==> config.mk <==
export PLATFORM = ihp-sg13g2
export DESIGN_NAME = boot_loader_ctrl
export DESIGN_NICKNAME = d
export VERILOG_FILES = /design/src/rtl/boot_loader_ctrl.sv
export SDC_FILE = /design/constraint.sdc
export NUM_CORES = 1
export LEC_CHECK = 0
export ABC_AREA = 1
export BUFFER_PORTS_ARGS = -buffer_cell sg13g2_buf_2
export CORE_MARGIN = 20
export CORE_UTILIZATION = 35
export DETAILED_ROUTE_END_ITERATION = 6
export HOLD_SLACK_MARGIN = 0.12
export PLACE_DENSITY = 0.58
export SYNTH_ARGS = -nofsm -noshare
export SYNTH_HDL_FRONTEND = slang
export SYNTH_SLANG_ARGS = --single-unit
==> constraint.sdc <==
create_clock -name clk -period 1.7 [get_ports clk]
set_input_delay 0.34 -clock clk [delete_from_list [all_inputs] [get_ports clk]]
set_output_delay 0.34 -clock clk [all_outputs]
set_load 0.02 [all_outputs]
==> src/rtl/boot_loader_ctrl.sv <==
`default_nettype none
// ============================================================================
// Module   : boot_loader_ctrl
// Purpose  : Bootloader frame parser. Reads bytes from the UART receive FIFO
//            with a valid/ready handshake, validates a framed program image
//            (SYNC, LEN_LO, LEN_HI, LEN x 4 data bytes little-endian
//            [, CHK]) and writes it to IMEM as 32-bit words. The CPU is held
//            in reset until a complete image has been loaded.
// Ports    : clk, rst_n (async, active-low)
//            rx_byte/rx_valid/rx_ready  - FIFO read side
//            imem_we/imem_addr/imem_wdata - IMEM write port (1-cycle strobe)
//            boot_done / boot_err       - sticky status
//            cpu_rst_n                  - CPU reset, released on boot_done
// Config   : `define BOOT_CHECKSUM_EN to require the trailing XOR checksum
//            byte. Without it the frame ends after the last data word.
// Revision : 1.0 - initial release
// ============================================================================
module boot_loader_ctrl #(
  parameter int         ADDR_WIDTH     = 10,
  parameter int         BASE_ADDR      = 0,
  parameter logic [7:0] SYNC_BYTE      = 8'hA5,
  parameter int         TIMEOUT_CYCLES = 100_000_000
) (
  input  logic                  clk,
  input  logic                  rst_n,
  input  logic [7:0]            rx_byte,
  input  logic                  rx_valid,
  output logic                  rx_ready,
  output logic                  imem_we,
  output logic [ADDR_WIDTH-1:0] imem_addr,
  output logic [31:0]           imem_wdata,
  output logic                  boot_done,
  output logic                  boot_err,
  output logic                  cpu_rst_n
);

  localparam int              CNT_W   = $clog2(TIMEOUT_CYCLES + 1);
  localparam logic [CNT_W-1:0] TO_LAST = CNT_W'(TIMEOUT_CYCLES - 1);

  localparam logic [2:0] S_IDLE   = 3'd0;
  localparam logic [2:0] S_LEN_LO = 3'd1;
  localparam logic [2:0] S_LEN_HI = 3'd2;
  localparam logic [2:0] S_DATA   = 3'd3;
  localparam logic [2:0] S_DONE   = 3'd5;
  localparam logic [2:0] S_ERROR  = 3'd6;
`ifdef BOOT_CHECKSUM_EN
  localparam logic [2:0] S_CHK    = 3'd4;
  localparam logic [2:0] S_AFTER  = S_CHK;   // state following the payload
`else
  localparam logic [2:0] S_AFTER  = S_DONE;
`endif

  logic [2:0]       state;
  logic [2:0]       state_nxt;
  logic             armed;       // holds rx_ready low for the first cycle out of reset
  logic             accept;
  logic             in_frame;
  logic             timeout;
  logic             last_byte;
  logic             len_too_big;
  logic [7:0]       len_lo;
  logic [15:0]      len;
  logic [15:0]      len_rx;
  logic [15:0]      word_idx;
  logic [1:0]       byte_idx;
  logic [23:0]      asm_word;    // lower three bytes of the word being assembled
  logic [CNT_W-1:0] idle_cnt;
`ifdef BOOT_CHECKSUM_EN
  logic [7:0]       csum;
`endif

  assign accept      = rx_valid && rx_ready;
  assign len_rx      = {rx_byte, len_lo};
  assign len_too_big = 32'(len_rx) > (32'd1 << ADDR_WIDTH);
  assign last_byte   = (byte_idx == 2'd3) && (word_idx == len - 16'd1);

`ifdef BOOT_CHECKSUM_EN
  assign in_frame = (state == S_LEN_LO) || (state == S_LEN_HI) ||
                    (state == S_DATA)   || (state == S_CHK);
`else
  assign in_frame = (state == S_LEN_LO) || (state == S_LEN_HI) ||
                    (state == S_DATA);
`endif

  // An accepted byte in the limit cycle takes priority over the timeout.
  assign timeout = in_frame && !accept && (idle_cnt == TO_LAST);

  // State register
  always_ff @(posedge clk or negedge rst_n) begin
    if (!rst_n) state <= S_IDLE;
    else        state <= state_nxt;
  end

  // Next-state logic
  always_comb begin
    state_nxt = state;
    case (state)
      S_IDLE: begin
        if (accept && rx_byte == SYNC_BYTE) state_nxt = S_LEN_LO;
      end
      S_LEN_LO: begin
        if (accept)       state_nxt = S_LEN_HI;
        else if (timeout) state_nxt = S_ERROR;
      end
      S_LEN_HI: begin
        if (accept) begin
          if (len_too_big)         state_nxt = S_ERROR;
          else if (len_rx == 16'd0) state_nxt = S_AFTER;
          else                      state_nxt = S_DATA;
        end else if (timeout) begin
          state_nxt = S_ERROR;
        end
      end
      S_DATA: begin
        if (accept) begin
          if (last_byte) state_nxt = S_AFTER;
        end else if (timeout) begin
          state_nxt = S_ERROR;
        end
      end
`ifdef BOOT_CHECKSUM_EN
      S_CHK: begin
        if (accept)       state_nxt = (rx_byte == csum) ? S_DONE : S_ERROR;
        else if (timeout) state_nxt = S_ERROR;
      end
`endif
      default: state_nxt = state;   // DONE and ERROR are terminal
    endcase
  end

  // Output logic
  always_comb begin
    rx_ready  = 1'b0;
    boot_done = 1'b0;
    boot_err  = 1'b0;
    cpu_rst_n = 1'b0;
    case (state)
      S_IDLE, S_LEN_LO, S_LEN_HI, S_DATA: rx_ready = armed;
`ifdef BOOT_CHECKSUM_EN
      S_CHK: rx_ready = armed;
`endif
      S_DONE: begin
        boot_done = 1'b1;
        cpu_rst_n = 1'b1;
      end
      S_ERROR: boot_err = 1'b1;
      default: rx_ready = 1'b0;
    endcase
  end

  // Datapath: length capture, word assembly, IMEM write, inter-byte counter
  always_ff @(posedge clk or negedge rst_n) begin
    if (!rst_n) begin
      armed      <= 1'b0;
      imem_we    <= 1'b0;
      imem_addr  <= '0;
      imem_wdata <= '0;
      len_lo     <= '0;
      len        <= '0;
      word_idx   <= '0;
      byte_idx   <= '0;
      asm_word   <= '0;
      idle_cnt   <= '0;
`ifdef BOOT_CHECKSUM_EN
      csum       <= '0;
`endif
    end else begin
      armed   <= 1'b1;
      imem_we <= 1'b0;

      if (accept || !in_frame) idle_cnt <= '0;
      else                     idle_cnt <= idle_cnt + 1'b1;

      case (state)
        S_LEN_LO: if (accept) len_lo <= rx_byte;
        S_LEN_HI: begin
          if (accept) begin
            len      <= len_rx;
            byte_idx <= '0;
            word_idx <= '0;
`ifdef BOOT_CHECKSUM_EN
            csum     <= '0;
`endif
          end
        end
        S_DATA: begin
          if (accept) begin
            byte_idx <= byte_idx + 2'd1;
`ifdef BOOT_CHECKSUM_EN
            csum     <= csum ^ rx_byte;
`endif
            case (byte_idx)
              2'd0: asm_word[7:0]   <= rx_byte;
              2'd1: asm_word[15:8]  <= rx_byte;
              2'd2: asm_word[23:16] <= rx_byte;
              default: begin
                // Address wraps modulo the IMEM size by truncation.
                imem_we    <= 1'b1;
                imem_wdata <= {rx_byte, asm_word};
                imem_addr  <= ADDR_WIDTH'(BASE_ADDR) + ADDR_WIDTH'(word_idx);
                word_idx   <= word_idx + 16'd1;
              end
            endcase
          end
        end
        default: ;
      endcase
    end
  end

endmodule
`default_nettype wire
==> summary.md, run 1 <==
| Metric | Value |
|---|---|
| DR iter-0 viols | `around 160` |
| Finished Cell Area | `approximately 0.015 mm2` |
| Final Power | `8.48 mW` |
| CP endpoint | `idle_cnt[3]$_DFF_PN0_` |
| Die Wd | `223 um` |
| Gr usage total | `6.00%` |
| First-pass GRT wire length | `34200 um` |
| Post-Synthesis Cells | `684` |
| Worst setup path category | `reg2reg` |
| Reg2reg start | `idle_cnt[0]$_DFF_PN0_` |
| Top Ports | `between 50 and 60` |
| Worst skew pair latency | `370 ps` |
| Gr ovfl total | `0` |
| Status | `complete, but fails checks` |
| WL Metal4 | `between 200 and 250 um` |
| Worst rel slew slack | `89.9%` |
| Slew @ Worst Pin | `252 ps` |
| Final nets | `just over 900` |
| Worst min path class | `in2reg` |
| Synth top cells by count | `140 x dfrbpq_1, 107 x nand2_1, 76 x inv_1` |
| R2R depth | `21` |
| Share of layout cells above drive strength 1 | `21.5%` |
| Antenna Cells | `0` |
| Initial antenna violation count | `0` |
| Initial Util | `36.0%` |
| Die area | `approximately 0.05 mm2` |
| Inst Count DP | `838` |
| Pleak | `~1200 nW` |
| Worst reg2reg endpoint | `idle_cnt[3]$_DFF_PN0_` |
| Count of cell types in the netlist | `30` |
| Worst Path Max Fanout | `2` |
| Failing checks | `fanout limit, setup timing` |
| Dominant cell type by area after synthesis | `dfrbpq_1` |
| Ys flop type | `dfrbpq_1` |
| DP HPWL | `15800 um` |
| CTS sink count | `140` |
| Setup crit end kind | `flop` |
| Layout Skew | `9.25 ps` |
| Worst VDD drop | `7990 uV` |
| Total CTS buffers | `49` |
| Final Non-Filler Cells | `931` |
| CP Data Required Time | `1940 ps` |
| Fin. Hold Viols | `0` |
| Placed cell areas | `0.0129 mm2` |
| Top cells by area, synth | `dfrbpq_1 59%, nand2_1 6.7%, o21ai_1 4.9%` |
| Ys Warns | `1` |
| Max cap viols | `0` |
| R2r setup slk | `-40 ps` |
| Yosys reg bits | `140` |
| Post-DRT Antenna Nets | `0` |
| Metal3 wire len | `10200 um` |
| Site Rows | `47` |
| Via/cell ratio | `5.49` |
| Fillcell total | `1921` |
| Routed len/inst | `approximately 23 um` |
| Setup violations, final | `4` |
| Die H | `223 um` |
| Sequential fraction of the synthesis area | `about three fifths` |
| Power density over the cells | `568 mW/mm2` |
| CTS clk-pin slew, worst paths | `30 ps` |
| Vias in the first global route | `roughly 5500` |
| Crit path launch type | `flop` |
| CTS tree | `done` |
| Unrepaired setup endpoints after global routing | `yes` |
| First drt pass iteration count | `4` |
| Max Slew Vio Count | `0` |
| Htree depth | `5` |
| Largest net degree at the start of global routing | `17` |
| Mapped Nets | `695` |
| Post-Synthesis Cell Area | `0.0117 mm2` |
| Core area | `around 0.032 mm2` |
| Final Critical Period | `approximately 1700 ps` |
| Final Wtd Congestion | `0.488` |
| Post-Syn Area per Cell | `17.1 um2` |
| Routed wire length | `between 20000 and 25000 um` |
| Area share of the largest cell type after synthesis | `58.8%` |
| Pins over their fanout limit | `1` |
| Fmax | `576 MHz` |
| Worst setup path start | `idle_cnt[0]$_DFF_PN0_` |
| Final worst setup slack | `-35.9 ps` |
| Final Util | `~46%` |
| DRC viols | `0` |
| Vias | `5107` |
| Clock buffer depth | `3` |
| Data arrival, critical path | `1970 ps` |
| Final period util | `102%` |
| CTS root buf | `buf_8` |
| Most common cell in the synthesized netlist | `dfrbpq_1` |
| # Taps | `0` |
| Port bufs | `57` |
| Area delta synth->final | `27.9%` |
| WL Metal2 | `11300 um` |
## final cells by class
type / count / area [um2] / area share, %
clock inverters: 12 / 65.3 / 0.438
multi-input cells: 441 / 4290 / 28.8
clock buffers: 49 / 1500 / 10.1
inverters: 78 / 448 / 3.00
repair buffers: 210 / 1750 / 11.7
flip-flops and latches: 140 / 6860 / 46.0
tie cells: 1 / 7.26 / 0.0486
## flip-flops by register name, indices dropped and copies added (netlist names)
| signal | cells |
|---|---|
| idle_cnt | 27 |
| imem_addr | 10 |
| len | 16 |
| armed | 1 |
| state | 3 |
| byte_idx | 2 |
| len_lo | 8 |
| word_idx | 16 |
| imem_wdata | 32 |
| asm_word | 24 |
| imem_we | 1 |
## layout by cell type (no fill, tap or decap), types with 12 or more instances in the layout
master      n
o21ai_1    63
dfrbpq_1  137
buf_1     131
mux2_1     26
nor3_1     42
nor2_2     12
nor3_2     16
nor2_1     68
buf_16     16
xnor2_1    14
buf_8      38
nand3_1    29
a21oi_1    15
nand2_2    21
inv_1      79
buf_2      73
nand2_1   101
## worst min-delay path by stage
stage	from	to	slack [ps]	cells after the start
after floorplan	idle_cnt[0]$_DFF_PN0_	idle_cnt[0]$_DFF_PN0_	260	1
after global placement	imem_addr[3]$_DFFE_PN0P_	imem_addr[3]$_DFFE_PN0P_	280	2
after detailed placement	imem_addr[1]$_DFFE_PN0P_	imem_addr[1]$_DFFE_PN0P_	280	2
after CTS	rx_byte[5]	len[13]$_DFFE_PN0P_	150	3
after global routing	rx_byte[0]	len[8]$_DFFE_PN0P_	150	3
final	rx_byte[0]	len[8]$_DFFE_PN0P_	170	3
## per-layer routing
| metal | GRT usage, % | part of all wire (%) |
|---|---|---|
| Metal2 | 13.7 | 52 |
| Metal3 | 10.5 | 47 |
| Metal4 | 0.0537 | 0.93 |
| Metal5 | 0 | 0 |
## timing repair
action                     CTS  global route
pin swaps                   14            24
setup buffers               33             6
hold buffers                 0             0
setup endpoints to repair    8            23
resized for setup           17            29
## logic make-up (layout without fill, tap and decap cells)
kind of cell | count (synthesis) | after routing | synth area share [%]
other | 1 | 1 | 0.0622
AND/OR/NAND/NOR | 319 | 319 | 23.5
flip-flops | 140 | 140 | 58.8
buffers and inverters | 102 | 349 | 5.38
XOR/XNOR | 14 | 14 | 1.74
AO/OA/AOI/OAI | 82 | 82 | 6.50
multiplexers | 26 | 26 | 4.04
## power breakdown
| group | total [mW] | internal, mW | switching (mW) |
|---|---|---|---|
| combinational | 0.0905 | 0.0188 | 0.0717 |
| clock | 4.00 | 2.81 | 1.19 |
| sequential | 4.40 | 4.40 | 0.000294 |
| total | 8.48 | 7.22 | 1.26 |
## metrics by stage
step / TNS, ps / setup slack, ps / hold WS [ps]
floorplan: -97.0 / -88.4 / 259
global placement: -543 / -140 / 278
detailed placement: -709 / -147 / 281
CTS: -225 / -43.6 / 154
global route: -2170 / -248 / 149
finish: -74.3 / -35.9 / 170
## critical path, cell delays in order, from the launching register on
cell and delay, ps:
dfrbpq_2 180, nand2_2 60, nor2b_2 70, buf_1 80, buf_1 70, buf_1 60, buf_1 70, buf_1 70
buf_1 60, buf_1 80, buf_1 80, buf_1 70, buf_1 70, buf_1 70, buf_1 60, buf_1 70
buf_1 60, buf_1 60, buf_1 60, buf_2 70, nor2_1 40, nor3_2 80
No activity file was read; power rests on OpenSTA's default activity.
==> inputs of run 2 (changes only) <==
--- a/config.mk
+++ b/config.mk
@@ -7,6 +7,7 @@
 export LEC_CHECK = 0
 export ABC_AREA = 1
 export BUFFER_PORTS_ARGS = -buffer_cell sg13g2_buf_2
+export CORE_ASPECT_RATIO = 1.1
 export CORE_MARGIN = 20
 export CORE_UTILIZATION = 35
 export DETAILED_ROUTE_END_ITERATION = 6
==> summary.md, run 2 (synthesized netlist as in run 1, its figures left out) <==
| Metric | Value |
|---|---|
| CTS tree | `done` |
| Gr ovfl total | `0` |
| First drt pass iteration count | `4` |
| Worst setup path category | `reg2reg` |
| Initial Util | `36.3%` |
| Buf/Inv on CP | `2` |
| Most common cell after layout, fill and taps aside | `buf_1` |
| Most flops, register | `imem_wdata` |
| Core area | `0.0322 mm2` |
| CTS root buf | `buf_8` |
| Fin. Hold Viols | `0` |
| Max cap viols | `0` |
| Setup crit end kind | `flop` |
| Top delay family on crit path | `simple AND/OR/NAND/NOR gates` |
| Worst skew pair latency | `370 ps` |
| Max Slew Vio Count | `0` |
| Die area | `about 0.050 mm2` |
| Slew @ Worst Pin | `between 200 and 300 ps` |
| Inst Count DP | `843` |
| Unrepaired setup endpoints after global routing | `yes` |
| Gr usage total | `5.99%` |
| Pins over their fanout limit | `1` |
| DRC viols | `0` |
| Crit path max-delay cell type | `nor3_2` |
| Vias | `5303` |
| Final worst setup slack | `-102 ps` |
| Fillcell total | `1909` |
| Largest net degree at the start of global routing | `17` |
| DP HPWL | `15600 um` |
| First-pass GRT wire length | `between 30000 and 40000 um` |
| Failing checks | `fanout limit, setup timing` |
| Power density over the cells | `between 500 and 600 mW/mm2` |
| Final Non-Filler Cells | `960` |
| Crit path top cell by count | `nand2_2` |
| Antenna Cells | `0` |
| Crit. path cell count | `17` |
| # Taps | `0` |
| Crit-path cells | `nand2_2 -> nor2b_2 -> nand2_2 -> nor2b_2 -> nand2_2 -> nor2b_2 -> nand2_2 -> nor2b_2 -> nand2_2 -> nor4_2 -> nand3_1 -> inv_1 -> nand3_1 -> nor3_2 -> buf_1 -> xnor2_1 -> nor2_1` |
| Layout Skew | `7.36 ps` |
| Final nets | `961` |
| Worst Hold Path Cells | `3` |
| Fmax | `between 500 and 600 MHz` |
| Status | `complete, but fails checks` |
| CP max stage delay | `200 ps` |
| Top Ports | `58` |
| Final Wtd Congestion | `0.486` |
| Via/cell ratio | `5.52` |
| Routed len/inst | `22.8 um` |
| Final Util | `47.0%` |
| Final period util | `106%` |
| Worst Path Max Fanout | `5` |
| Routed wire length | `21900 um` |
| Total CTS buffers | `49` |
| Die H | `approximately 230 um` |
| CP Data Required Time | `1940 ps` |
| Worst min path class | `in2reg` |
| Htree depth | `5` |
| CTS sink count | `140` |
| Post-DRT Antenna Nets | `0` |
| Final Critical Period | `1800 ps` |
| Worst VDD drop | `16600 uV` |
| Place WS | `-210 ps` |
| CTS clk-pin slew, worst paths | `30 ps` |
| Vias in the first global route | `5419` |
| Clock buffer depth | `3` |
| Commonest non-fill, non-tap cells in the layout | `159 x buf_1, 137 x dfrbpq_1, 98 x nand2_1, 82 x inv_1, 71 x buf_2` |
| Initial antenna violation count | `0` |
| Total negative slack | `-701 ps` |
| Die Wd | `between 200 and 250 um` |
| Worst rel slew slack | `89.6%` |
| Port bufs | `57` |
| DR iter-0 viols | `between 150 and 200` |
| Max reg flops | `32` |
| Setup violations, final | `13` |
| R2R depth | `17` |
| Area delta synth->final | `29.7%` |
| Data arrival, critical path | `2040 ps` |
| Crit path launch type | `flop` |
| Pleak | `1160 nW` |
| Share of layout cells above drive strength 1 | `20.6%` |
| Site Rows | `49` |
| Regs by FF count | `imem_wdata: 32 flops, idle_cnt: 27 flops, asm_word: 24 flops` |
-- run 2: changes by cell type in the layout (fill, tap and decap cells not counted), sizes merged --
| cell | delta |
|---|---|
| buf | +29 |
-- run 2: worst paths after layout --
path,from,endpoint,slack (ps)
max,idle_cnt[0]$_DFF_PN0_,idle_cnt[22]$_DFF_PN0_,-100
min,rx_byte[5],len[13]$_DFFE_PN0P_,160
max reg2reg,idle_cnt[0]$_DFF_PN0_,idle_cnt[22]$_DFF_PN0_,-100
min reg2reg,len_lo[1]$_DFFE_PN0P_,len[1]$_DFFE_PN0P_,280
max in group asynchronous,rst_n,imem_we$_DFF_PN0_,930
min in group asynchronous,rst_n,armed$_DFF_PN0_,290
-- run 2: where the power goes --
part / total (mW) / internal, mW / switching [mW]
registers: 4.40 / 4.40 / 0.000323
clock network: 4.01 / 2.81 / 1.20
logic: 0.0912 / 0.0205 / 0.0706
-- run 2: cell type report --
class	instances	area, um2	share of cell area (%)
clock buffers	49	1500	9.94
clock inverters	12	65.3	0.432
flip-flops and latches	140	6860	45.3
multi-input cells	441	4290	28.3
tie cells	1	7.26	0.0480
inverters	78	443	2.92
repair buffers	239	1970	13.0
-- run 2: timing repair --
| item | in CTS | in global routing |
|---|---|---|
| setup buffers | 50 | 25 |
| setup endpoints to repair | 11 | 26 |
| gates resized for setup | 14 | 24 |
| gates cloned | 0 | 0 |
| pin swaps | 6 | 11 |
| hold buffers | 0 | 0 |
-- run 2: worst reg2reg max path: stages, from the launching register on --
cell and delay, ps:
dfrbpq_1 180, nand2_2 60, nor2b_2 70, nand2_2 60
nor2b_2 60, nand2_2 60, nor2b_2 70, nand2_2 60
nor2b_2 70, nand2_2 60, nor4_2 190, nand3_1 110
inv_1 60, nand3_1 110, nor3_2 200, buf_1 120
xnor2_1 90, nor2_1 40
-- run 2: layer usage --
| metal | GRT usage (%) | up-vias | wire length [um] |
|---|---|---|---|
| Metal5 | 0 | - | 0 |
| Metal4 | 0 | 0 | 478 |
| Metal3 | 10.1 | 54 | 10200 |
| Metal2 | 14.2 | 2347 | 11200 |
| Metal1 | - | 2902 | - |
-- run 2: through the flow --
step | total power, mW | hold WS (ps) | cell area [um2]
2_1_floorplan | 4.44 | 259 | 11700
3_3_place_gp | 4.52 | 278 | 13000
3_5_place_dp | 4.52 | 277 | 13000
4_1_cts | 8.53 | 145 | 15000
5_1_grt | 8.71 | 153 | 15100
6_report | 8.49 | 164 | 15100
==> inputs of run 3 (changes only) <==
==> constraint.sdc (replaced) <==
create_clock -name clk -period 1.64 [get_ports clk]
set_input_delay 0.328 -clock clk [delete_from_list [all_inputs] [get_ports clk]]
set_output_delay 0.328 -clock clk [all_outputs]
set_load 0.02 [all_outputs]
==> summary.md, run 3 (synthesized netlist as in run 1, its figures left out) <==
| Metric | Value |
|---|---|
| Share of layout cells above drive strength 1 | `about a quarter` |
| First-pass GRT wire length | `34700 um` |
| Area delta synth->final | `30.9%` |
| Worst VDD drop | `5830 uV` |
| CP Data Required Time | `1880 ps` |
| Crit path launch type | `flop` |
| Crit-path cells | `nand2_2 -> nor2b_2 -> nand2_2 -> nor2b_2 -> nand2_2 -> nor2b_2 -> nand2_2 -> nor2b_2 -> nand2_2 -> nor4_2 -> buf_2 -> nand2_2 -> inv_2 -> nand4_1 -> buf_2 -> buf_1 -> nor2_2 -> nor2_2 -> nor3_2` |
| Final Non-Filler Cells | `959` |
| Commonest non-fill, non-tap cells in the layout | `151 x buf_1, 136 x dfrbpq_1, 96 x nand2_1, 82 x inv_1, 80 x buf_2` |
| Post-DRT Antenna Nets | `0` |
| Gate power share | `1.2%` |
| Via/cell ratio | `between 5 and 6` |
| Antenna Cells | `0` |
| Largest net degree at the start of global routing | `17` |
| Final nets | `960` |
| Unrepaired setup endpoints after global routing | `yes` |
| Net switching power | `1.31 mW` |
| Regs by FF count | `imem_wdata: 32 flops, idle_cnt: 27 flops, asm_word: 24 flops` |
| Die Wd | `around 210 um` |
| Power density over the cells | `577 mW/mm2` |
| Crit path max-delay cell type | `dfrbpq_2` |
| Max cap viols | `0` |
| Final Util | `47.5%` |
| Setup violations, final | `14` |
| DP HPWL | `15900 um` |
| Status | `complete, but fails checks` |
| Max reg flops | `32` |
| Site Rows | `49` |
| Inst Count DP | `850` |
| Final worst setup slack | `-131 ps` |
| Total CTS buffers | `49` |
| P_int | `~7.5 mW` |
| Port bufs | `57` |
| Pins over their fanout limit | `1` |
| Worst skew pair latency | `about 370 ps` |
| Net Sw Frac | `between 10% and 20%` |
| # hold bufs at CTS | `0` |
| Routed wire length | `22300 um` |
| Place WS | `-232 ps` |
| Worst min path class | `in2reg` |
| # Taps | `0` |
| Worst Hold Endpoint | `len[12]$_DFFE_PN0P_` |
| Slew @ Worst Pin | `237 ps` |
| Worst Hold Path Cells | `3` |
| Fin. Hold Viols | `0` |
| Final Power | `8.81 mW` |
| Top Ports | `58` |
| Max Slew Vio Count | `0` |
| Worst reg2reg endpoint | `idle_cnt[24]$_DFF_PN0_` |
| Reg power frac | `51.7%` |
| Vias | `5302` |
| Hold Path Origin | `rx_byte[4]` |
| Power share of the clock group | `47.1%` |
| WL Metal2 | `around 12000 um` |
| Final period util | `108%` |
| Htree depth | `5` |
| Routed len/inst | `23.2 um` |
| Core area | `about 0.032 mm2` |
| CP max stage delay | `180 ps` |
| Final Wtd Congestion | `0.490` |
| Layout Skew | `12.5 ps` |
| Worst rel slew slack | `90.5%` |
| CTS sink count | `140` |
| Vias in the first global route | `5458` |
| Initial antenna violation count | `0` |
| R2r setup slk | `-130 ps` |
| Initial Util | `36.3%` |
| CTS clk-pin slew, worst paths | `30 ps` |
| DRC viols | `0` |
| Fmax | `565 MHz` |
| Most flops, register | `imem_wdata` |
| Crit path top cell by count | `nand2_2` |
| Die H | `232 um` |
| Min Hold Slack | `~160 ps` |
| DR iter-0 viols | `164` |
| Most common cell after layout, fill and taps aside | `buf_1` |
| Die area | `0.0496 mm2` |
| Worst Path Max Fanout | `3` |
| Clock buffer depth | `3` |
| Fillcell total | `roughly 1900` |
| Final Critical Period | `around 1800 ps` |
| R2R depth | `19` |
| Reg2reg start | `idle_cnt[1]$_DFF_PN0_` |
| CTS root buf | `buf_8` |
| Worst setup path category | `reg2reg` |
| WL Metal4 | `around 460 um` |
| First drt pass iteration count | `4` |
| Metal3 wire len | `10200 um` |
| Failing checks | `fanout limit, setup timing` |
| Gr ovfl total | `0` |
| CTS tree | `done` |
| Data arrival, critical path | `between 2000 and 2500 ps` |
| Pleak | `1150 nW` |
| Gr usage total | `6.00%` |
| Setup crit end kind | `flop` |
| Worst setup path start | `idle_cnt[1]$_DFF_PN0_` |
run 3: cell count changes in the layout (fill, tap and decap cells not counted), moves of 2 or more:
| cell | delta |
|---|---|
| nor2_2 | +10 |
| buf_2 | +9 |
| nand2_1 | -2 |
| buf_4 | -3 |
| nand2_2 | +2 |
| a21oi_1 | -2 |
| a21oi_2 | +2 |
| buf_1 | -8 |
| nor3_2 | +9 |
| nor2_1 | -10 |
| nor3_1 | -9 |
run 3: power groups by stage:
| stage | clock (mW) | combinational, mW | sequential, mW |
|---|---|---|---|
| finish | 4.15 | 0.103 | 4.56 |
| global route | 4.35 | 0.114 | 4.55 |
| CTS | 4.18 | 0.105 | 4.56 |
| detailed placement | 0 | 0.105 | 4.59 |
| global placement | 0 | 0.104 | 4.59 |
| floorplan | 0 | 0.00889 | 4.60 |
run 3: how the worst max path moves through the flow:
| stage | end | slack, ps | cells past startpoint |
|---|---|---|---|
| floorplan | word_idx[14]$_DFFE_PN0P_ | -140 | 15 |
| global placement | word_idx[13]$_DFFE_PN0P_ | -210 | 16 |
| detailed placement | word_idx[13]$_DFFE_PN0P_ | -230 | 16 |
| CTS | state[2]$_DFFE_PN0P_ | -100 | 14 |
| global route | idle_cnt[24]$_DFF_PN0_ | -290 | 19 |
| finish | idle_cnt[24]$_DFF_PN0_ | -130 | 19 |
run 3: area by class of cell:
cell class                      count  area, um2  share of cell area, %
Clock buffer                       49       1500                   9.85
Tie cell                            1       7.26                 0.0475
Sequential cell                   140       6870                   44.9
Timing Repair Buffer              238       1970                   12.9
Multi-Input combinational cell    441       4420                   28.9
Inverter                           78        443                   2.90
Clock inverter                     12       65.3                  0.428
run 3: worst max-delay path, delay by kind of cell, from the launching register on:
family	cells	cell delay, ps
flops	1	180
buf+inv	4	360
simple gates	15	1090
run 3: metal layers:
metal	track usage (%)	up-vias	share of wire, %
Metal5	0	-	0.049
Metal4	0.0966	3	2.1
Metal2	14.3	2319	52
Metal1	-	2903	-
Metal3	10.0	77	46
run 3: metrics by stage:
step	TNS (ps)	area (um2)
after CTS	-366	15000
after global placement	-972	13000
final	-1160	15300
after floorplan	-269	11700
after global routing	-3730	15300
after detailed placement	-1120	13000
run 3: what timing repair did:
item	4_1_cts	5_1_grt
resized for setup	15	56
endpoints found under the setup margin	13	34
setup buffers	49	17
pin swaps	7	21
